This run uses the ASAP7 PDK with modified .lib files. The gates' delay, capacitance and power values were changed, so the results differ from those of the original ASAP7. The other PDK files (.lef, .gds, wire RC) are unchanged.

<file path="src/rtl/bcd_sevenseg_scan_pkg.sv">
// Shared constants and types for the 4-digit BCD seven-segment scanner.
// All segment patterns are active-low in {g,f,e,d,c,b,a} order; anodes are
// active-low with bit k enabling digit k.
package bcd_sevenseg_scan_pkg;

  localparam logic [6:0] SEG_0    = 7'h40;
  localparam logic [6:0] SEG_1    = 7'h79;
  localparam logic [6:0] SEG_2    = 7'h24;
  localparam logic [6:0] SEG_3    = 7'h30;
  localparam logic [6:0] SEG_4    = 7'h19;
  localparam logic [6:0] SEG_5    = 7'h12;
  localparam logic [6:0] SEG_6    = 7'h02;
  localparam logic [6:0] SEG_7    = 7'h78;
  localparam logic [6:0] SEG_8    = 7'h00;
  localparam logic [6:0] SEG_9    = 7'h10;
  localparam logic [6:0] SEG_DASH = 7'h3F;
  localparam logic [6:0] SEG_OFF  = 7'h7F;
  localparam logic [3:0] AN_OFF   = 4'b1111;

  typedef logic [1:0] digit_idx_t;

  // One registered display frame: what the pins show this cycle.
  typedef struct packed {
    logic [3:0] an;
    logic [6:0] seg;
    logic       dp;
  } disp_t;

  localparam disp_t DISP_OFF = '{an: AN_OFF, seg: SEG_OFF, dp: 1'b1};

endpackage

</file>
<file path="src/rtl/bcd_sevenseg_scan_if.sv">
// Bus between the BCD source / display pins and the scanner.
// Handshake: bcd_valid is a single-cycle strobe with no ready; the scanner
// always accepts, capturing packed_bcd on every rising edge where bcd_valid=1.
// blank_lz and dp_mask are level controls sampled every cycle.
// Signals:
//   packed_bcd [15:0]  digit3=[15:12] .. digit0=[3:0]
//   bcd_valid          capture strobe
//   blank_lz           leading-zero blanking enable
//   dp_mask    [3:0]   decimal point request per digit (1 = lit)
//   an         [3:0]   anodes, active-low
//   seg        [6:0]   {g,f,e,d,c,b,a}, active-low
//   dp                 decimal point, active-low
interface bcd_sevenseg_scan_if;
  logic [15:0] packed_bcd;
  logic        bcd_valid;
  logic        blank_lz;
  logic [3:0]  dp_mask;
  logic [3:0]  an;
  logic [6:0]  seg;
  logic        dp;

  modport master (
    output packed_bcd, bcd_valid, blank_lz, dp_mask,
    input  an, seg, dp
  );

  modport slave (
    input  packed_bcd, bcd_valid, blank_lz, dp_mask,
    output an, seg, dp
  );
endinterface

</file>
<file path="src/rtl/bcd_to_7seg.sv">
// Combinational BCD nibble to active-low seven-segment decoder.
// Nibbles A-F are not valid BCD and show a dash.
// Ports:
//   nibble_i [3:0]  BCD digit
//   seg_o    [6:0]  {g,f,e,d,c,b,a}, active-low
module bcd_to_7seg
  import bcd_sevenseg_scan_pkg::*;
(
  input  logic [3:0] nibble_i,
  output logic [6:0] seg_o
);

  always_comb begin
    seg_o = SEG_DASH;
    case (nibble_i)
      4'd0:    seg_o = SEG_0;
      4'd1:    seg_o = SEG_1;
      4'd2:    seg_o = SEG_2;
      4'd3:    seg_o = SEG_3;
      4'd4:    seg_o = SEG_4;
      4'd5:    seg_o = SEG_5;
      4'd6:    seg_o = SEG_6;
      4'd7:    seg_o = SEG_7;
      4'd8:    seg_o = SEG_8;
      4'd9:    seg_o = SEG_9;
      default: seg_o = SEG_DASH;
    endcase
  end

endmodule

</file>
<file path="src/rtl/bcd_sevenseg_scan.sv">
// 4-digit common-anode multiplexed seven-segment driver for packed BCD.
// Captures packed_bcd on bcd_valid, scans one digit per REFRESH_DIV-cycle slot
// with DEAD_CYC all-off cycles at the start of each slot (anti-ghosting), and
// optionally blanks leading zeros. Outputs are registered: the pins reflect
// the held value, controls, digit index and slot counter of the previous cycle.
// Parameters:
//   REFRESH_DIV  clk cycles per digit slot (>= DEAD_CYC+1)
//   DEAD_CYC     all-anodes-off cycles at slot start (0 = none)
// Ports:
//   clk      rising-edge clock
//   reset_n  asynchronous active-low reset
//   bus      slave side of bcd_sevenseg_scan_if (BCD in, display pins out)
module bcd_sevenseg_scan
  import bcd_sevenseg_scan_pkg::*;
#(
  parameter int REFRESH_DIV = 100000,
  parameter int DEAD_CYC    = 4
) (
  input  logic                 clk,
  input  logic                 reset_n,
  bcd_sevenseg_scan_if.slave   bus
);

  localparam int CNT_W = (REFRESH_DIV > 1) ? $clog2(REFRESH_DIV) : 1;

  logic [15:0]      held_q, held_d;
  logic [CNT_W-1:0] cnt_q, cnt_d;
  digit_idx_t       idx_q, idx_d;
  disp_t            out_q, out_d;

  logic       slot_end;
  logic       dead;
  logic [3:0] nib;
  logic       lz_blank;
  logic [6:0] dec_seg;

  assign slot_end = (cnt_q == CNT_W'(REFRESH_DIV - 1));

  generate
    if (DEAD_CYC > 0) begin : g_dead
      assign dead = (cnt_q < CNT_W'(DEAD_CYC));
    end else begin : g_no_dead
      assign dead = 1'b0;
    end
  endgenerate

  always_comb begin
    held_d = bus.bcd_valid ? bus.packed_bcd : held_q;
    cnt_d  = slot_end ? '0 : cnt_q + 1'b1;
    idx_d  = slot_end ? idx_q + 1'b1 : idx_q;
  end

  // Current digit and whether it is a leading zero: the digit and every
  // digit above it are zero. Digit 0 is always shown; A-F counts as nonzero.
  always_comb begin
    nib      = held_q[3:0];
    lz_blank = 1'b0;
    case (idx_q)
      2'd0: begin
        nib      = held_q[3:0];
        lz_blank = 1'b0;
      end
      2'd1: begin
        nib      = held_q[7:4];
        lz_blank = (held_q[15:4] == 12'h000);
      end
      2'd2: begin
        nib      = held_q[11:8];
        lz_blank = (held_q[15:8] == 8'h00);
      end
      default: begin
        nib      = held_q[15:12];
        lz_blank = (held_q[15:12] == 4'h0);
      end
    endcase
  end

  bcd_to_7seg u_dec (
    .nibble_i (nib),
    .seg_o    (dec_seg)
  );

  // A blanked digit keeps its anode and decimal point; only segments go dark.
  always_comb begin
    out_d = DISP_OFF;
    if (!dead) begin
      out_d.an  = ~(4'b0001 << idx_q);
      out_d.seg = (bus.blank_lz && lz_blank) ? SEG_OFF : dec_seg;
      out_d.dp  = ~bus.dp_mask[idx_q];
    end
  end

  always_ff @(posedge clk or negedge reset_n) begin
    if (!reset_n) begin
      held_q <= 16'h0000;
      cnt_q  <= '0;
      idx_q  <= '0;
      out_q  <= DISP_OFF;
    end else begin
      held_q <= held_d;
      cnt_q  <= cnt_d;
      idx_q  <= idx_d;
      out_q  <= out_d;
    end
  end

  assign bus.an  = out_q.an;
  assign bus.seg = out_q.seg;
  assign bus.dp  = out_q.dp;

endmodule

</file>
<file path="src/flat_wrapper.sv">
// flat-port wrapper written by rule: the top's interface ports become plain ports
module bcd_sevenseg_scan_flat import bcd_sevenseg_scan_pkg::*;
#(
  parameter int REFRESH_DIV = 100000,
  parameter int DEAD_CYC    = 4
)
  (clk, reset_n, bus_packed_bcd, bus_bcd_valid, bus_blank_lz, bus_dp_mask, bus_an, bus_seg, bus_dp);
  bcd_sevenseg_scan_if bus_i ();
  input  logic clk;
  input  logic reset_n;
  input wire logic [$bits(bus_i.packed_bcd)-1:0] bus_packed_bcd;
  input wire logic [$bits(bus_i.bcd_valid)-1:0] bus_bcd_valid;
  input wire logic [$bits(bus_i.blank_lz)-1:0] bus_blank_lz;
  input wire logic [$bits(bus_i.dp_mask)-1:0] bus_dp_mask;
  output wire logic [$bits(bus_i.an)-1:0] bus_an;
  output wire logic [$bits(bus_i.seg)-1:0] bus_seg;
  output wire logic [$bits(bus_i.dp)-1:0] bus_dp;
  assign bus_i.packed_bcd = bus_packed_bcd;
  assign bus_i.bcd_valid = bus_bcd_valid;
  assign bus_i.blank_lz = bus_blank_lz;
  assign bus_i.dp_mask = bus_dp_mask;
  assign bus_an = bus_i.an;
  assign bus_seg = bus_i.seg;
  assign bus_dp = bus_i.dp;
  bcd_sevenseg_scan #(.REFRESH_DIV(REFRESH_DIV), .DEAD_CYC(DEAD_CYC)) u_core (.clk(clk), .reset_n(reset_n), .bus(bus_i));
endmodule
</file>
<file path="config.mk">
export PLATFORM = asap7
export DESIGN_NAME = bcd_sevenseg_scan_flat
export DESIGN_NICKNAME = d
export VERILOG_FILES = /design/src/rtl/bcd_sevenseg_scan_pkg.sv /design/src/rtl/bcd_sevenseg_scan_if.sv /design/src/rtl/bcd_to_7seg.sv /design/src/rtl/bcd_sevenseg_scan.sv /design/src/flat_wrapper.sv
export SDC_FILE = /design/constraint.sdc
export NUM_CORES = 1
export LEC_CHECK = 0
export ABC_AREA = 1
export BC_NLDM_LIB_FILES = /design/modified/asap7sc7p5t_AO_RVT_FF_nldm_211120.lib /design/modified/asap7sc7p5t_INVBUF_RVT_FF_nldm_220122.lib /design/modified/asap7sc7p5t_OA_RVT_FF_nldm_211120.lib /design/modified/asap7sc7p5t_SIMPLE_RVT_FF_nldm_211120.lib /design/modified/asap7sc7p5t_SEQ_RVT_FF_nldm_220123.lib
export BUFFER_PORTS_ARGS = -buffer_cell BUFx2_ASAP7_75t_R
export CORE_MARGIN = 0.5
export CORE_UTILIZATION = 59
export CORNER = BC
export DETAILED_ROUTE_END_ITERATION = 16
export GPL_ROUTABILITY_DRIVEN = 0
export PLACE_DENSITY = 0.82
export SLEW_MARGIN = 10
export SYNTH_ARGS = -nofsm -noshare
export SYNTH_HDL_FRONTEND = slang
export SYNTH_SLANG_ARGS = --single-unit
</file>
<file path="constraint.sdc">
# times in ps, capacitances in fF
create_clock -name clk -period 266 [get_ports clk]
set_input_delay 26.6 -clock clk [delete_from_list [all_inputs] [get_ports clk]]
set_output_delay 26.6 -clock clk [all_outputs]
set_load 2 [all_outputs]
</file>
<file path="asap7_excerpts/config.mk">
# Some lines of asap7/config.mk
# The design's config.mk overrides what is set with ?=.
export DONT_USE_CELLS          = *x1p*_ASAP7* *xp*_ASAP7*
export DONT_USE_CELLS          += SDF* ICG*
export IO_PLACER_H             ?= M4
export IO_PLACER_V             ?= M5
export MIN_ROUTING_LAYER       ?= M2
export MIN_CLK_ROUTING_LAYER   ?= M4
export MAX_ROUTING_LAYER       ?= M7
</file>
<file path="asap7_excerpts/tech.lef">
# Some lines of asap7/lef/asap7_tech_1x_201209.lef
LAYER M1
  TYPE ROUTING ;
  DIRECTION VERTICAL ;
  PITCH 0.036 ;
  WIDTH 0.018 ;
END M1
LAYER M2
  TYPE ROUTING ;
  DIRECTION HORIZONTAL ;
  WIDTH 0.018 ;
  PITCH 0.045 0.036 ;
END M2
LAYER M3
  TYPE ROUTING ;
  DIRECTION VERTICAL ;
  PITCH 0.036 ;
  WIDTH 0.018 ;
END M3
LAYER M4
  TYPE ROUTING ;
  DIRECTION HORIZONTAL ;
  PITCH 0.048 ;
  WIDTH 0.024 ;
END M4
LAYER M5
  TYPE ROUTING ;
  DIRECTION VERTICAL ;
  PITCH 0.048 ;
  WIDTH 0.024 ;
END M5
LAYER M6
  TYPE ROUTING ;
  DIRECTION HORIZONTAL ;
  PITCH 0.064 ;
  WIDTH 0.032 ;
END M6
LAYER M7
  TYPE ROUTING ;
  DIRECTION VERTICAL ;
  PITCH 0.064 ;
  WIDTH 0.032 ;
  TYPE ROUTING ;
  DIRECTION VERTICAL ;
END M7
# Some lines of asap7/lef/asap7sc7p5t_28_R_1x_220121a.lef
SITE asap7sc7p5t
  CLASS CORE ;
  SIZE 0.054 BY 0.270 ;
END asap7sc7p5t
</file>
<file path="asap7_excerpts/setRC.tcl">
# Some lines of asap7/setRC.tcl
# kohm/um and fF/um, for estimates until the routed wires are extracted.
set_layer_rc -layer M2 -resistance 4.62311E-02 -capacitance 1.84542E-01
set_layer_rc -layer M3 -resistance 3.63251E-02 -capacitance 1.53955E-01
set_layer_rc -layer M4 -resistance 2.03083E-02 -capacitance 1.89434E-01
set_layer_rc -layer M5 -resistance 1.93005E-02 -capacitance 1.71593E-01
set_layer_rc -layer M6 -resistance 1.18619E-02 -capacitance 1.76146E-01
set_layer_rc -layer M7 -resistance 1.25311E-02 -capacitance 1.47030E-01
set_wire_rc -signal -resistance 3.23151E-02 -capacitance 1.73323E-01
set_wire_rc -clock -resistance 5.13971E-02 -capacitance 1.44549E-01
</file>
<file path="asap7_excerpts/modified/cells.lib">
/* modified .lib (not the original values) */
/* An excerpt, not the whole library; the values are the modified ones that the flow read. Cells:
   for some kinds of gate, the type with the most instances after synthesis of run 1. Some cells of
   the worst setup path after synthesis of run 1 are included. Some of that path's arcs have their
   delay table, with only the index points near the path's slews and loads. Further tables are
   examples, with their first few index points only. Units and nominal conditions, the same in each
   file, are given once. Other cells, attributes and tables are omitted. */
/* /design/modified/asap7sc7p5t_AO_RVT_FF_nldm_211120.lib (modified) */
library (asap7sc7p5t_AO_RVT_FF_nldm_211120) {
  delay_model : table_lookup;
  capacitive_load_unit (1,ff);
  leakage_power_unit : "1pW";
  time_unit : "1ps";
  voltage_unit : "1V";
  nom_voltage : 0.77;
  lu_table_template (delay_template_7x7_x1) {
    variable_1 : input_net_transition;
    variable_2 : total_output_net_capacitance;
  }
  cell (AO21x1_ASAP7_75t_R) {
    area : 0.08748;
    leakage_power () {
      value : 71.3531;
    }
    pin (Y) {
      direction : output;
      function : "(A1 * A2) + (B)";
      timing () {
        related_pin : "A1";
        timing_sense : positive_unate;
        timing_type : combinational;
        cell_rise (delay_template_7x7_x1) {
          index_1 ("5, 10, 20");
          index_2 ("0.72, 1.44");
          values ( \
            "13.0438, 15.4501", \
            "13.9726, 16.3828", \
            "15.5103, 17.9647" \
          );
        }
      }
    }
    pin (A1) {
      direction : input;
      capacitance : 0.582808;
    }
    pin (A2) {
      direction : input;
      capacitance : 0.596123;
    }
    pin (B) {
      direction : input;
      capacitance : 0.596395;
    }
  }
}
/* /design/modified/asap7sc7p5t_INVBUF_RVT_FF_nldm_220122.lib (modified) */
library (asap7sc7p5t_INVBUF_RVT_FF_nldm_211120) {
  lu_table_template (delay_template_7x7_x1) {
    variable_1 : input_net_transition;
    variable_2 : total_output_net_capacitance;
  }
  cell (BUFx6f_ASAP7_75t_R) {
    area : 0.1458;
    leakage_power () {
      value : 174.823;
    }
    pin (Y) {
      direction : output;
      function : "A";
      timing () {
        related_pin : "A";
        timing_sense : positive_unate;
        timing_type : combinational;
        cell_rise (delay_template_7x7_x1) {
          index_1 ("5, 10");
          index_2 ("2.88, 5.76, 11.52");
          values ( \
            "15.0925, 17.3857, 21.3513", \
            "17.2195, 19.5012, 23.4324" \
          );
        }
      }
    }
    pin (A) {
      direction : input;
      capacitance : 1.14652;
    }
  }
  cell (INVx1_ASAP7_75t_R) {
    area : 0.04374;
    leakage_power () {
      value : 19.2436;
    }
    pin (Y) {
      direction : output;
      function : "!A";
      timing () {
        related_pin : "A";
        timing_sense : negative_unate;
        timing_type : combinational;
        cell_rise (delay_template_7x7_x1) {
          index_1 ("5, 10");
          index_2 ("0.72, 1.44, 2.88");
          values ( \
            "5.45694, 7.53187, 11.5949", \
            "7.00985, 9.29875, 13.3435" \
          );
        }
      }
    }
    pin (A) {
      direction : input;
      capacitance : 0.485438;
    }
  }
}
/* /design/modified/asap7sc7p5t_OA_RVT_FF_nldm_211120.lib (modified) */
library (asap7sc7p5t_OA_RVT_FF_nldm_211120) {
  lu_table_template (delay_template_7x7_x1) {
    variable_1 : input_net_transition;
    variable_2 : total_output_net_capacitance;
  }
  cell (OAI21x1_ASAP7_75t_R) {
    area : 0.11664;
    leakage_power () {
      value : 89.7431;
    }
    pin (Y) {
      direction : output;
      function : "(!A1 * !A2) + (!B)";
      timing () {
        related_pin : "A1";
        timing_sense : negative_unate;
        timing_type : combinational;
        cell_rise (delay_template_7x7_x1) {
          index_1 ("5, 10, 20");
          index_2 ("0.72, 1.44");
          values ( \
            "11.8936, 14.8825", \
            "14.2421, 17.184", \
            "18.1614, 21.8002" \
          );
        }
      }
    }
    pin (A1) {
      direction : input;
      capacitance : 0.805486;
    }
    pin (A2) {
      direction : input;
      capacitance : 0.701298;
    }
    pin (B) {
      direction : input;
      capacitance : 0.896278;
    }
  }
}
/* /design/modified/asap7sc7p5t_SIMPLE_RVT_FF_nldm_211120.lib (modified) */
library (asap7sc7p5t_SIMPLE_RVT_FF_nldm_250407) {
  lu_table_template (delay_template_7x7) {
    variable_1 : input_net_transition;
    variable_2 : total_output_net_capacitance;
  }
  power_lut_template (power_template_7x7) {
    variable_1 : input_transition_time;
    variable_2 : total_output_net_capacitance;
  }
  cell (AND3x1_ASAP7_75t_R) {
    area : 0.08748;
    cell_leakage_power : 58.6789;
    leakage_power () {
      value : 58.6789;
    }
    pin (Y) {
      direction : output;
      function : "(A * B * C)";
      timing () {
        related_pin : "A";
        timing_sense : positive_unate;
        timing_type : combinational;
        cell_rise (delay_template_7x7) {
          index_1 ("5, 10");
          index_2 ("0.72, 1.44");
          values ( \
            "18.2792, 21.2501", \
            "19.7365, 22.6908" \
          );
        }
      }
    }
    pin (A) {
      direction : input;
      capacitance : 0.594523;
    }
    pin (B) {
      direction : input;
      capacitance : 0.557327;
    }
    pin (C) {
      direction : input;
      capacitance : 0.587329;
    }
  }
  cell (NAND2x1_ASAP7_75t_R) {
    area : 0.08748;
    cell_leakage_power : 57.688;
    leakage_power () {
      value : 57.688;
    }
    pin (Y) {
      direction : output;
      function : "(!A) + (!B)";
      internal_power () {
        related_pin : "B";
        rise_power (power_template_7x7) {
          index_1 ("5, 10");
          index_2 ("0.72, 1.44");
          values ( \
            "0.194244, 0.212372", \
            "0.177162, 0.19289" \
          );
        }
      }
    }
    pin (A) {
      direction : input;
      capacitance : 0.820025;
    }
    pin (B) {
      direction : input;
      capacitance : 0.821218;
    }
  }
  cell (NAND2x2_ASAP7_75t_R) {
    area : 0.1458;
    pin (Y) {
      direction : output;
      function : "(!A) + (!B)";
      timing () {
        related_pin : "B";
        timing_sense : negative_unate;
        timing_type : combinational;
        cell_rise (delay_template_7x7) {
          index_1 ("20, 40");
          index_2 ("1.44, 2.88, 5.76");
          values ( \
            "9.96689, 12.7055, 17.0696", \
            "13.2013, 16.7609, 22.4893" \
          );
        }
      }
    }
    pin (A) {
      direction : input;
      capacitance : 1.59531;
    }
    pin (B) {
      direction : input;
      capacitance : 1.68854;
    }
  }
  cell (NOR2x1_ASAP7_75t_R) {
    area : 0.08748;
    cell_leakage_power : 43.5793;
    leakage_power () {
      value : 43.5793;
    }
    pin (Y) {
      direction : output;
      function : "(!A * !B)";
      timing () {
        related_pin : "A";
        timing_sense : negative_unate;
        timing_type : combinational;
        cell_fall (delay_template_7x7) {
          index_1 ("10, 20, 40");
          index_2 ("0.72, 1.44, 2.88");
          values ( \
            "11.5254, 13.9762, 18.6872", \
            "14.6452, 17.7518, 22.9621", \
            "18.8518, 22.9401, 29.7114" \
          );
        }
      }
      internal_power () {
        related_pin : "B";
        rise_power (power_template_7x7) {
          index_1 ("5, 10");
          index_2 ("0.72, 1.44, 2.88");
          values ( \
            "0.431255, 0.441221, 0.449237", \
            "0.420174, 0.428439, 0.439331" \
          );
        }
      }
    }
    pin (A) {
      direction : input;
      capacitance : 0.697242;
    }
    pin (B) {
      direction : input;
      capacitance : 0.706682;
    }
  }
  cell (OR4x1_ASAP7_75t_R) {
    area : 0.10206;
    cell_leakage_power : 66.9243;
    leakage_power () {
      value : 66.9243;
    }
    pin (Y) {
      direction : output;
      function : "(A) + (B) + (C) + (D)";
      timing () {
        related_pin : "A";
        timing_sense : positive_unate;
        timing_type : combinational;
        cell_rise (delay_template_7x7) {
          index_1 ("5, 10");
          index_2 ("0.72, 1.44, 2.88");
          values ( \
            "9.46495, 11.4192, 15.0843", \
            "10.8173, 12.7739, 16.4497" \
          );
        }
      }
    }
    pin (A) {
      direction : input;
      capacitance : 0.499267;
    }
    pin (B) {
      direction : input;
      capacitance : 0.46637;
    }
    pin (C) {
      direction : input;
      capacitance : 0.465374;
    }
    pin (D) {
      direction : input;
      capacitance : 0.479137;
    }
  }
  cell (TIEHIx1_ASAP7_75t_R) {
    area : 0.04374;
    cell_leakage_power : 1.01187;
    leakage_power () {
      value : 1.01187;
    }
    pin (H) {
      direction : output;
      function : "1";
    }
  }
  cell (XOR2x2_ASAP7_75t_R) {
    area : 0.16038;
    cell_leakage_power : 96.2092;
    leakage_power () {
      value : 96.2092;
    }
    pin (Y) {
      direction : output;
      function : "(A * !B) + (!A * B)";
      timing () {
        related_pin : "A";
        timing_sense : non_unate;
        timing_type : combinational;
        cell_rise (delay_template_7x7) {
          index_1 ("20, 40, 80");
          index_2 ("1.44, 2.88, 5.76");
          values ( \
            "43.5364, 47.6969, 54.765", \
            "49.594, 53.7216, 60.7715", \
            "58.4791, 62.6179, 69.6688" \
          );
        }
      }
    }
    pin (A) {
      direction : input;
      capacitance : 0.896243;
    }
    pin (B) {
      direction : input;
      capacitance : 0.973566;
    }
  }
}
/* /design/modified/asap7sc7p5t_SEQ_RVT_FF_nldm_220123.lib (modified) */
library (asap7sc7p5t_SEQ_RVT_FF_nldm_220123) {
  lu_table_template (delay_template_7x7) {
    variable_1 : input_net_transition;
    variable_2 : total_output_net_capacitance;
  }
  power_lut_template (passive_power_template_7x1) {
    variable_1 : input_transition_time;
  }
  cell (DFFASRHQNx1_ASAP7_75t_R) {
    area : 0.37908;
    leakage_power () {
      value : 146.817;
    }
    pin (QN) {
      direction : output;
      function : "IQN";
      timing () {
        related_pin : "CLK";
        timing_sense : non_unate;
        timing_type : rising_edge;
        cell_rise (delay_template_7x7) {
          index_1 ("5, 10");
          index_2 ("0.72, 1.44, 2.88, 5.76");
          values ( \
            "36.5745, 40.071, 45.8423, 55.4236", \
            "38.0744, 41.581, 47.3551, 56.9343" \
          );
        }
      }
    }
    pin (CLK) {
      direction : input;
      capacitance : 0.372332;
      internal_power () {
        when : "(!D * !RESETN * !SETN * !QN)";
        rise_power (passive_power_template_7x1) {
          index_1 ("5, 10, 20");
          values ( \
            "0.344535, 0.33955, 0.334721" \
          );
        }
      }
    }
    pin (D) {
      direction : input;
      capacitance : 0.461337;
    }
    pin (RESETN) {
      direction : input;
      capacitance : 0.594153;
    }
    pin (SETN) {
      direction : input;
      capacitance : 0.8617;
    }
    ff (IQN,IQNN) {
      clear : "!SETN";
      clocked_on : "CLK";
      next_state : "!D";
      preset : "!RESETN";
    }
  }
}
</file>
# results with the modified .lib
# == Cells and area after synthesis of run 1, for the excerpt's cell types ==
# synth_cells_by_type
cell_type,n,area_um2
DFFASRHQNx1,47,17.817
INVx1,40,1.750
NAND2x1,35,3.062
NOR2x1,34,2.974
AO21x1,19,1.662
XOR2x2,8,1.283
NAND2x2,8,1.166
AND3x1,8,0.700
OR4x1,6,0.612
OAI21x1,5,0.583
BUFx6f,3,0.437
TIEHIx1,1,0.044
other types (18),53,6.882
total,267,38.972

# == Cell delays on the worst setup path before layout of run 1 ==
# No wires, ideal clock.
# synth_launch
kind,register to register
launch_clock_arrival_ps,0.0
# synth_path_arcs
cell_type,arc,edge_in_out,input_slew_ps,fanout,output_load_fF,arc_delay_ps,out_arrival_ps
DFFASRHQNx1,CLK to QN,rise to rise,0.0,4,2.46,42.7,42.7
NOR2x1,A to Y,rise to fall,24.6,2,2.58,23.4,66.0
NAND2x2,B to Y,fall to rise,27.7,4,3.44,15.2,81.2
NOR2x2,A to Y,rise to fall,17.6,2,3.02,17.1,98.3
NAND3x2,A to Y,fall to rise,19.2,5,4.92,16.7,115.0
NOR2x2,B to Y,rise to fall,26.3,4,4.15,19.8,134.8
XOR2x2,A to Y,fall to rise,22.9,1,0.46,41.6,176.4
# synth_capture
arrival_time_ps,176.4
required_ps,251.2
setup_slack_ps,74.8

# results with the modified .lib
==> impl_metrics.csv, run 1 <==
group,metric,value,unit
worst_setup_path,critPathCaptureType,"register",
timing,fin_crit,219,ps
final_layout,postLayoutCellArea,46.6,um^2
floorplan,die_w,9.13,um
floorplan,die_area,83.3,um^2
yosys,yosys_register_bits,47,
timing,setup_tns,0,ps
yosys,netlist_area,39.0,um^2
floorplan,core_area,63.0,um^2
floorplan,rows,29,
routing,dr.pass1.iters,2,
cts,clk_pin_slew,34,ps
final_layout,nFillCells,346,
status,status,"finished clean",
timing,drv_slew,0,
grt,grt_pass1_wl,1.04,mm
placement,place_inst,400,
worst_setup_path,cp_slowest_cell,"DFFASRHQNx1",
final_layout,syn_to_final_growth,19.5,%
grt,grt_pass1_vias,2392,
worst_setup_path,critical_path.cell_chain,"NOR2x2, NAND2x1, OAI21x1, INVx2, NAND2x2, NAND2x2, NAND2x2, NAND2x2, INVx5, NAND3x2",
worst_setup_path,path_class,"register to register",
timing,setup_viol,0,
timing,holdWs,3.50,ps
routing,routedWlPerCell,1.34,um
final_layout,multiInputGateArea,18.3,um^2
cts,cts-htree-levels,2,
placement,post-place-ws,53.7,ps
timing,skew,3.77,ps
yosys,synth_flop_cell,"DFFASRHQNx1",
yosys,ys.warnings.count,1,
min_path,worstHoldPathCells,3,
routing,viasPerCell,5.73,
placement,dp_hpwl,442,um
timing,slew_headroom,46.2,%
cts,cts_tree,"done",
timing,timing.final.crit_share,82.2,%
final_layout,final_cell_mix,"BUFx2 (59), DFFASRHQNx1 (47), TIEHIx1 (47)",
flow_run,cap_violations,0,
floorplan,ios,36,
grt,grt.overflow.total,0,
placement,io_buffers,35,
timing,hold_viol,0,
routing,post-route-drc-count,0,
cts,clk_path_buf_depth,2,
floorplan,initial_core_util,61.9,%
timing,fmax,4570,MHz
pwr,power,0.412,mW
worst_setup_path,crit_arrival,257,ps
yosys,async_reset_ff_share,100,%
grt,grt_max_degree,48,
timing,tightest_slew,172,ps
routing,wirelength,574,um
worst_setup_path,worstPathRequired,305,ps
routing,drtAntennaViolNets,0,
floorplan,chipHeight,9.13,um
timing,rsz0062_at_grt,"false",
yosys,yosys.cell_types.count,30,
worst_setup_path,cp-start-kind,"register",
cts,root_buffer,"BUFx2",
min_path,hp-class,"input port to register",
pwr,peakVddDrop,2450,uV
final_layout,seqCellArea,17.8,um^2
placement,place_area,44.6,um^2
pwr,leakage,16.8,nW
worst_setup_path,critPathMaxStageDelay,71,ps
yosys,synth_area_per_cell,0.146,um^2
timing,worst_slack,47.4,ps
final_layout,drive_gt1_share,27.4,%
routing,initialDrtViolationCount,34,
worst_setup_path,cp_max_fo,9,
final_layout,num-nets-final,392,
cts,cts_setup_buffers,0,
final_layout,finalNonFillerCells,427,
final_layout,final_common_cell,"BUFx2",
routing,vias,2447,
cts,cts_made_buffers,5,
worst_setup_path,crit_top_cell,"NAND2x2",
final_layout,diodes,0,
worst_setup_path,ff2ff_path_depth,10,
cts,numClockSinks,47,
grt,grt_util_all_layers,9.32,%
final_layout,final_util,73.9,%
yosys,ys_seq_area_share,45.7,%
pwr,p_per_area,8850,mW/mm^2
yosys,syn_inst,267,
cts,worstSkewPairLatency,51,ps
==> area by class of cell <==
class / instances / area share (%)
tie cells: 47 / 4.42
multi-input cells: 167 / 39.3
well taps: 58 / 3.63
repair buffers: 54 / 8.46
clock buffers: 6 / 1.10
inverters: 46 / 4.67
flip-flops and latches: 47 / 38.3
clock inverters: 2 / 0.188
==> registers in the layout, indices dropped and copies added, names as in the netlist <==
name and count:
u_core.idx_q 2, u_core.bus.dp 1, u_core.bus.an 4, u_core.bus.seg 7, u_core.held_q 16, u_core.cnt_q 17
==> repair_timing <==
item,CTS,global route
hold buffers,19,0
gates resized for setup,0,0
hold endpoints to repair,17,0
==> critical path, delay by kind of cell, from the launching register on <==
family	cells	cell delay, ps
compound gates	1	20
buf+inv	2	20
flops	1	71
simple gates	7	92
==> cell usage after synthesis, types with 2 or more instances <==
cell type | n | area share [%]
BUFx6f | 3 | 1.1
AO21x2 | 3 | 0.79
XOR2x2 | 8 | 3.3
AND2x2 | 2 | 0.45
NAND2x1 | 35 | 7.9
BUFx2 | 3 | 0.56
OR5x1 | 2 | 0.60
NOR2x2 | 6 | 2.2
AO21x1 | 19 | 4.3
OR4x1 | 6 | 1.6
INVx1 | 40 | 4.5
NAND2x2 | 8 | 3.0
XOR2x1 | 2 | 0.90
INVx2 | 4 | 0.60
NAND3x1 | 4 | 1.6
DFFASRHQNx1 | 47 | 46
AO22x1 | 2 | 0.67
AND3x1 | 8 | 1.8
OAI21x1 | 5 | 1.5
AOI21x1 | 10 | 3.0
NAND3x2 | 3 | 2.2
OR2x2 | 4 | 0.90
NOR2x1 | 34 | 7.6
NOR3x1 | 3 | 1.2
==> final timing paths <==
path / slack (ps) / end / startpoint
min in group asynchronous: 6 / u_core.held_q[10] / reset_n
worst max-delay path: 47 / u_core.bus.seg[3] / u_core.idx_q[0]
max in group asynchronous: 191 / u_core.bus.an[0] / reset_n
worst min register to register: 36 / u_core.cnt_q[0] / u_core.cnt_q[0]
worst min-delay path: 4 / u_core.held_q[7] / bus_packed_bcd[7]
worst max register to register: 47 / u_core.bus.seg[3] / u_core.idx_q[0]
==> where the power goes <==
group | internal (mW) | leakage, nW | switching, mW | total, mW
Combinational | 0.0412 | 12.5 | 0.0442 | 0.0854
Clock | 0.0406 | 0.252 | 0.0655 | 0.106
Sequential | 0.213 | 4.06 | 0.00810 | 0.221
Total | 0.294 | 16.8 | 0.118 | 0.412
==> routing by layer <==
metal | track usage, % | vias up | wire (um)
M7 | 0 | - | 0
M6 | 0 | 0 | 0
M5 | 1.95 | 0 | 9
M4 | 2.83 | 14 | 45
M3 | 18.8 | 119 | 295
M2 | 22.0 | 1337 | 223
M1 | - | 977 | -
==> logic make-up (layout without fill, tap and decap cells) <==
kind of cell / count (synthesis) / count (layout) / share of synthesized area, %
buf+inv: 52 / 108 / 7.26
compound gates: 40 / 40 / 10.6
xor+xnor: 10 / 10 / 4.19
flops: 47 / 47 / 45.7
other cells: 1 / 47 / 0.112
simple gates: 117 / 117 / 32.1
(Power assumes the default switching activity.)
==> run 2, diff against run 1 <==
CORE_UTILIZATION = 53   (was 59)
PLACE_DENSITY = 0.78   (was 0.82)
clock period = 200 ps   (was 266 ps; I/O delays follow)
# results with the modified .lib
==> run 2 against run 1 <==
Compared with the run above: the flow now finishes with violations (negative setup slack); clock-buffer cell count decreased by 1; design area is 7.0% higher; combinational power increased by 45%; core utilization down 4.1 points; sequential share of layout area is 2.5 points lower; sequential power rose by 33%; via count up 5.6%.
==> impl_metrics.csv, run 2 (synthesis results as in run 1) <==
group,metric,value,unit
status,status,"complete, but fails checks",
status,violations,"negative setup slack",
cts,clk_path_buf_depth,2,
final_layout,largest-register,"u_core.cnt_q",
cts,worstSkewPairLatency,53,ps
timing,setup_viol,3,
final_layout,finalNonFillerCells,470,
routing,post-route-drc-count,0,
flow_run,cap_violations,0,
pwr,p_per_area,10900,mW/mm^2
final_layout,num-nets-final,432,
routing,viasPerCell,5.50,
worst_setup_path,endpoint,"u_core.bus.seg[3]",
floorplan,die_w,9.58,um
worst_setup_path,crit_family,"simple AND/OR/NAND/NOR gates",
routing,initialDrtViolationCount,53,
min_path,hp-class,"input port to asynchronous set/reset pin",
worst_setup_path,timing.rr.end,"u_core.bus.seg[3]",
cts,cts_made_buffers,5,
placement,dp_hpwl,459,um
worst_setup_path,critPathMaxStageDelay,64,ps
timing,fmax,4900,MHz
floorplan,core_area,71.4,um^2
final_layout,largest_reg_flops,17,
final_layout,final_cell_mix,"BUFx2 (76), DFFASRHQNx1 (47), TIEHIx1 (47)",
worst_setup_path,startpoint,"u_core.idx_q[0]",
routing,wl_m4,44,um
routing,wirelength,617,um
pwr,power,0.542,mW
cts,cts_tree,"done",
timing,worst_slack,-4.13,ps
floorplan,die_area,91.7,um^2
worst_setup_path,cp-start-kind,"register",
routing,routedWlPerCell,1.31,um
worst_setup_path,crit_buf_inv,2,
routing,vias,2584,
final_layout,postLayoutCellArea,49.8,um^2
timing,rsz0062_at_grt,"true",
grt,grt_max_degree,33,
floorplan,ios,36,
worst_setup_path,cp_slowest_cell,"DFFASRHQNx1",
floorplan,initial_core_util,54.6,%
cts,numClockSinks,47,
timing,drv_slew,0,
placement,place_inst,418,
cts,root_buffer,"BUFx2",
worst_setup_path,reg2reg_from,"u_core.idx_q[0]",
routing,drt-m2-wl,237,um
final_layout,nFillCells,409,
timing,holdWs,2.58,ps
timing,timing.final.crit_share,102,%
worst_setup_path,cp_max_fo,8,
floorplan,rows,31,
worst_setup_path,path_class,"register to register",
worst_setup_path,critPathCaptureType,"register",
worst_setup_path,ff2ff_path_depth,10,
worst_setup_path,crit_arrival,243,ps
timing,skew,4.72,ps
grt,grt_util_all_layers,9.33,%
grt,grt_pass1_wl,1.09,mm
timing,setup_tns,-6.95,ps
worst_setup_path,cp.depth,10,
final_layout,diodes,0,
grt,grt_pass1_vias,2554,
worst_setup_path,critical_path.cell_chain,"NOR2x2, NAND2x1, OAI21x1, INVx2, NAND2x2, NAND2x2, NAND2x2, NAND2x2, INVx5, NAND3x2",
worst_setup_path,r2r_setup_slack,-4,ps
timing,hold_viol,0,
final_layout,final_common_cell,"BUFx2",
timing,tightest_slew,113,ps
pwr,peakVddDrop,3030,uV
final_layout,syn_to_final_growth,27.8,%
final_layout,drive_gt1_share,34.8,%
routing,dr_wl_m3,326,um
timing,slew_headroom,64.8,%
cts,clk_pin_slew,31,ps
routing,drtAntennaViolNets,0,
timing,fin_crit,204,ps
placement,io_buffers,35,
pwr,leakage,19.2,nW
grt,grt.overflow.total,0,
routing,dr.pass1.iters,3,
cts,cts-htree-levels,2,
worst_setup_path,worstPathRequired,239,ps
floorplan,chipHeight,9.58,um
worst_setup_path,crit_top_cell,"NAND2x2",
placement,place_area,45.9,um^2
placement,post-place-ws,-0.625,ps
final_layout,final_util,69.8,%
-- run 2: cell count changes in the layout (fill, tap and decap cells not counted), sizes merged --
cell / before / now
BUF: 60 / 99
-- run 2: worst min path at each step --
stage / startpoint / endpoint / depth (start not counted)
floorplan: reset_n / u_core.bus.an[0] / 0
global placement: bus_packed_bcd[13] / u_core.held_q[13] / 2
detailed placement: bus_packed_bcd[0] / u_core.held_q[0] / 2
CTS: reset_n / u_core.cnt_q[1] / 2
global route: bus_dp_mask[3] / u_core.bus.dp / 4
finish: reset_n / u_core.cnt_q[13] / 2
-- run 2: cell type report --
class	count	area [um^2]	area share, %
multi-input cells	167	18.3	36.7
flip-flops and latches	47	17.8	35.8
repair buffers	94	7.19	14.4
inverters	46	2.19	4.39
tie cells	47	2.06	4.13
well taps	62	1.81	3.63
clock buffers	5	0.365	0.732
clock inverters	2	0.117	0.234
-- run 2: layer usage --
metal | GRT usage (%) | vias up
M7 | 0 | -
M6 | 0 | 0
M5 | 2.44 | 2
M4 | 1.79 | 17
M3 | 19.6 | 115
M2 | 21.7 | 1394
M1 | - | 1056
-- run 2: what timing repair did --
action	in CTS	in global routing
pin swaps	0	4
setup buffers	2	6
gates resized for setup	0	2
endpoints found under the setup margin	3	11
hold buffers	36	2
endpoints found under the hold margin	33	1
-- run 2: where the power goes --
part | switching [mW] | internal, mW | total [mW]
Combinational | 0.0614 | 0.0630 | 0.124
Sequential | 0.0107 | 0.282 | 0.293
Clock | 0.0868 | 0.0376 | 0.124
==> run 3, diff against run 2 <==
MAX_ROUTING_LAYER = M5   (was unset)
TNS_END_PERCENT = 30   (was unset)
# results with the modified .lib
==> run 3 against run 2 <==
Compared with the run above: the flow still finishes with violations (negative setup slack); core utilization decreased by 0.61 points; first-iteration DRC count decreased by 7.5%; final cell count decreased by 1.5%; clock skew decreased by 0.58 ps; sequential share of layout area increased by 0.32 points; design area decreased by 0.88%; largest cell class unchanged.
==> impl_metrics.csv, run 3 (synthesis results as in run 1) <==
group,metric,value,unit
status,status,"complete, but fails checks",
status,violations,"negative setup slack",
final_layout,drive_gt1_share,33.7,%
cts,post_cts_resized,0,
cts,cts_tree,"done",
cts,clk_pin_slew,32,ps
placement,place_inst,418,
routing,vias,2514,
timing,setup_viol,6,
final_layout,nFillCells,402,
placement,io_buffers,35,
final_layout,syn_to_final_growth,26.7,%
grt,grt_max_degree,33,
final_layout,finalNonFillerCells,463,
timing,setup_tns,-17.3,ps
routing,drt-m2-wl,228,um
worst_setup_path,reg2reg_from,"u_core.idx_q[0]",
timing,fin_crit,207,ps
routing,dr_wl_m3,312,um
placement,post-place-ws,-0.334,ps
routing,drtAntennaViolNets,0,
min_path,hp-class,"input port to asynchronous set/reset pin",
timing,hold_viol,0,
routing,viasPerCell,5.43,
routing,initialDrtViolationCount,49,
pwr,leakage,18.6,nW
timing,drv_slew,0,
worst_setup_path,endpoint,"u_core.bus.seg[3]",
worst_setup_path,ff2ff_path_depth,10,
timing,slew_headroom,65.6,%
worst_setup_path,r2r_setup_slack,-7,ps
routing,wirelength,602,um
final_layout,num-nets-final,425,
timing,skew,4.14,ps
worst_setup_path,critical_path.cell_chain,"NOR2x2, NAND2x1, OAI21x1, INVx2, NAND2x2, NAND2x2, NAND2x2, NAND2x2, INVx5, NAND3x2",
worst_setup_path,critPathCaptureType,"register",
worst_setup_path,cp.depth,10,
timing,worst_slack,-6.92,ps
final_layout,largest_reg_flops,17,
worst_setup_path,timing.rr.end,"u_core.bus.seg[3]",
worst_setup_path,critPathMaxStageDelay,66,ps
final_layout,largest-register,"u_core.cnt_q",
worst_setup_path,cp_max_fo,8,
cts,cts_made_buffers,5,
cts,numClockSinks,47,
floorplan,ios,36,
floorplan,die_area,91.7,um^2
worst_setup_path,startpoint,"u_core.idx_q[0]",
routing,routedWlPerCell,1.30,um
timing,timing.final.crit_share,103,%
cts,worstSkewPairLatency,51,ps
floorplan,core_area,71.4,um^2
worst_setup_path,cp-start-kind,"register",
final_layout,diodes,0,
final_layout,final_cell_mix,"BUFx2 (77), DFFASRHQNx1 (47), TIEHIx1 (47)",
worst_setup_path,crit_arrival,245,ps
timing,fmax,4830,MHz
worst_setup_path,cp_slowest_cell,"DFFASRHQNx1",
cts,cts-htree-levels,2,
placement,dp_hpwl,461,um
cts,root_buffer,"BUFx2",
grt,grt.overflow.total,0,
worst_setup_path,path_class,"register to register",
worst_setup_path,crit_family,"simple AND/OR/NAND/NOR gates",
worst_setup_path,worstPathRequired,238,ps
final_layout,multiInputGateArea,18.3,um^2
final_layout,final_common_cell,"BUFx2",
timing,tightest_slew,110,ps
floorplan,chipHeight,9.58,um
grt,grt_util_all_layers,12.1,%
routing,dr.pass1.iters,3,
pwr,p_per_area,11700,mW/mm^2
routing,wl_m4,50,um
floorplan,rows,31,
flow_run,cap_violations,0,
timing,holdWs,2.44,ps
routing,post-route-drc-count,0,
floorplan,initial_core_util,54.6,%
final_layout,seqCellArea,17.8,um^2
grt,grt_pass1_vias,2507,
timing,rsz0062_at_grt,"true",
worst_setup_path,crit_top_cell,"NAND2x2",
grt,grt_pass1_wl,1.07,mm
floorplan,die_w,9.58,um
cts,clk_path_buf_depth,2,
worst_setup_path,crit_buf_inv,2,
pwr,peakVddDrop,3290,uV
[run 3: routing by layer]
metal / global-route usage [%] / share of wire (%) / up-vias
M1: - / - / 1041
M2: 22.1 / 38 / 1350
M3: 18.9 / 52 / 108
M4: 2.21 / 8.3 / 15
M5: 1.96 / 1.7 / 0
M6: - / 0 / 0
M7: - / 0 / -
[run 3: worst min path at each step]
stage          slack (ps)           endpoint                from  cells after the start
3_5_place_dp           38  u_core.held_q[13]  bus_packed_bcd[13]                      2
5_1_grt                 3    u_core.cnt_q[2]             reset_n                      2
4_1_cts                 3   u_core.cnt_q[13]             reset_n                      2
2_1_floorplan          -6   u_core.bus.an[0]             reset_n                      0
3_3_place_gp           38  u_core.held_q[13]  bus_packed_bcd[13]                      2
6_report                2   u_core.cnt_q[13]             reset_n                      2
[run 3: cell type report]
cell class | count | share of cell area [%]
timing repair buffer | 87 | 13.3
clock buffer | 7 | 1.39
tap | 62 | 3.66
multi-input combinational | 167 | 37.0
inverter | 46 | 4.40
sequential | 47 | 36.1
tie | 47 | 4.16
[run 3: power breakdown]
| part | switching (mW) | internal (mW) | total [mW] |
|---|---|---|---|
| logic | 0.0615 | 0.0633 | 0.125 |
| clock network | 0.0867 | 0.0752 | 0.162 |
| registers | 0.0107 | 0.282 | 0.293 |
| total | 0.159 | 0.421 | 0.580 |
[run 3: per-stage QoR]
stage | utilization [%] | total power [mW] | cell area [um^2]
2_1_floorplan | - | 0.376 | 41.0
3_3_place_gp | 64.3 | 0.409 | 45.9
3_5_place_dp | 64.3 | 0.410 | 45.9
4_1_cts | 69.2 | 0.583 | 49.4
5_1_grt | 69.2 | 0.602 | 49.4
6_report | 69.2 | 0.580 | 49.4
[run 3: repair_timing]
item	4_1_cts	5_1_grt
setup buffers	1	0
hold buffers	37	0
pin swaps	0	2
endpoints found under the hold margin	33	0
setup endpoints to repair	3	12
cloned	0	0
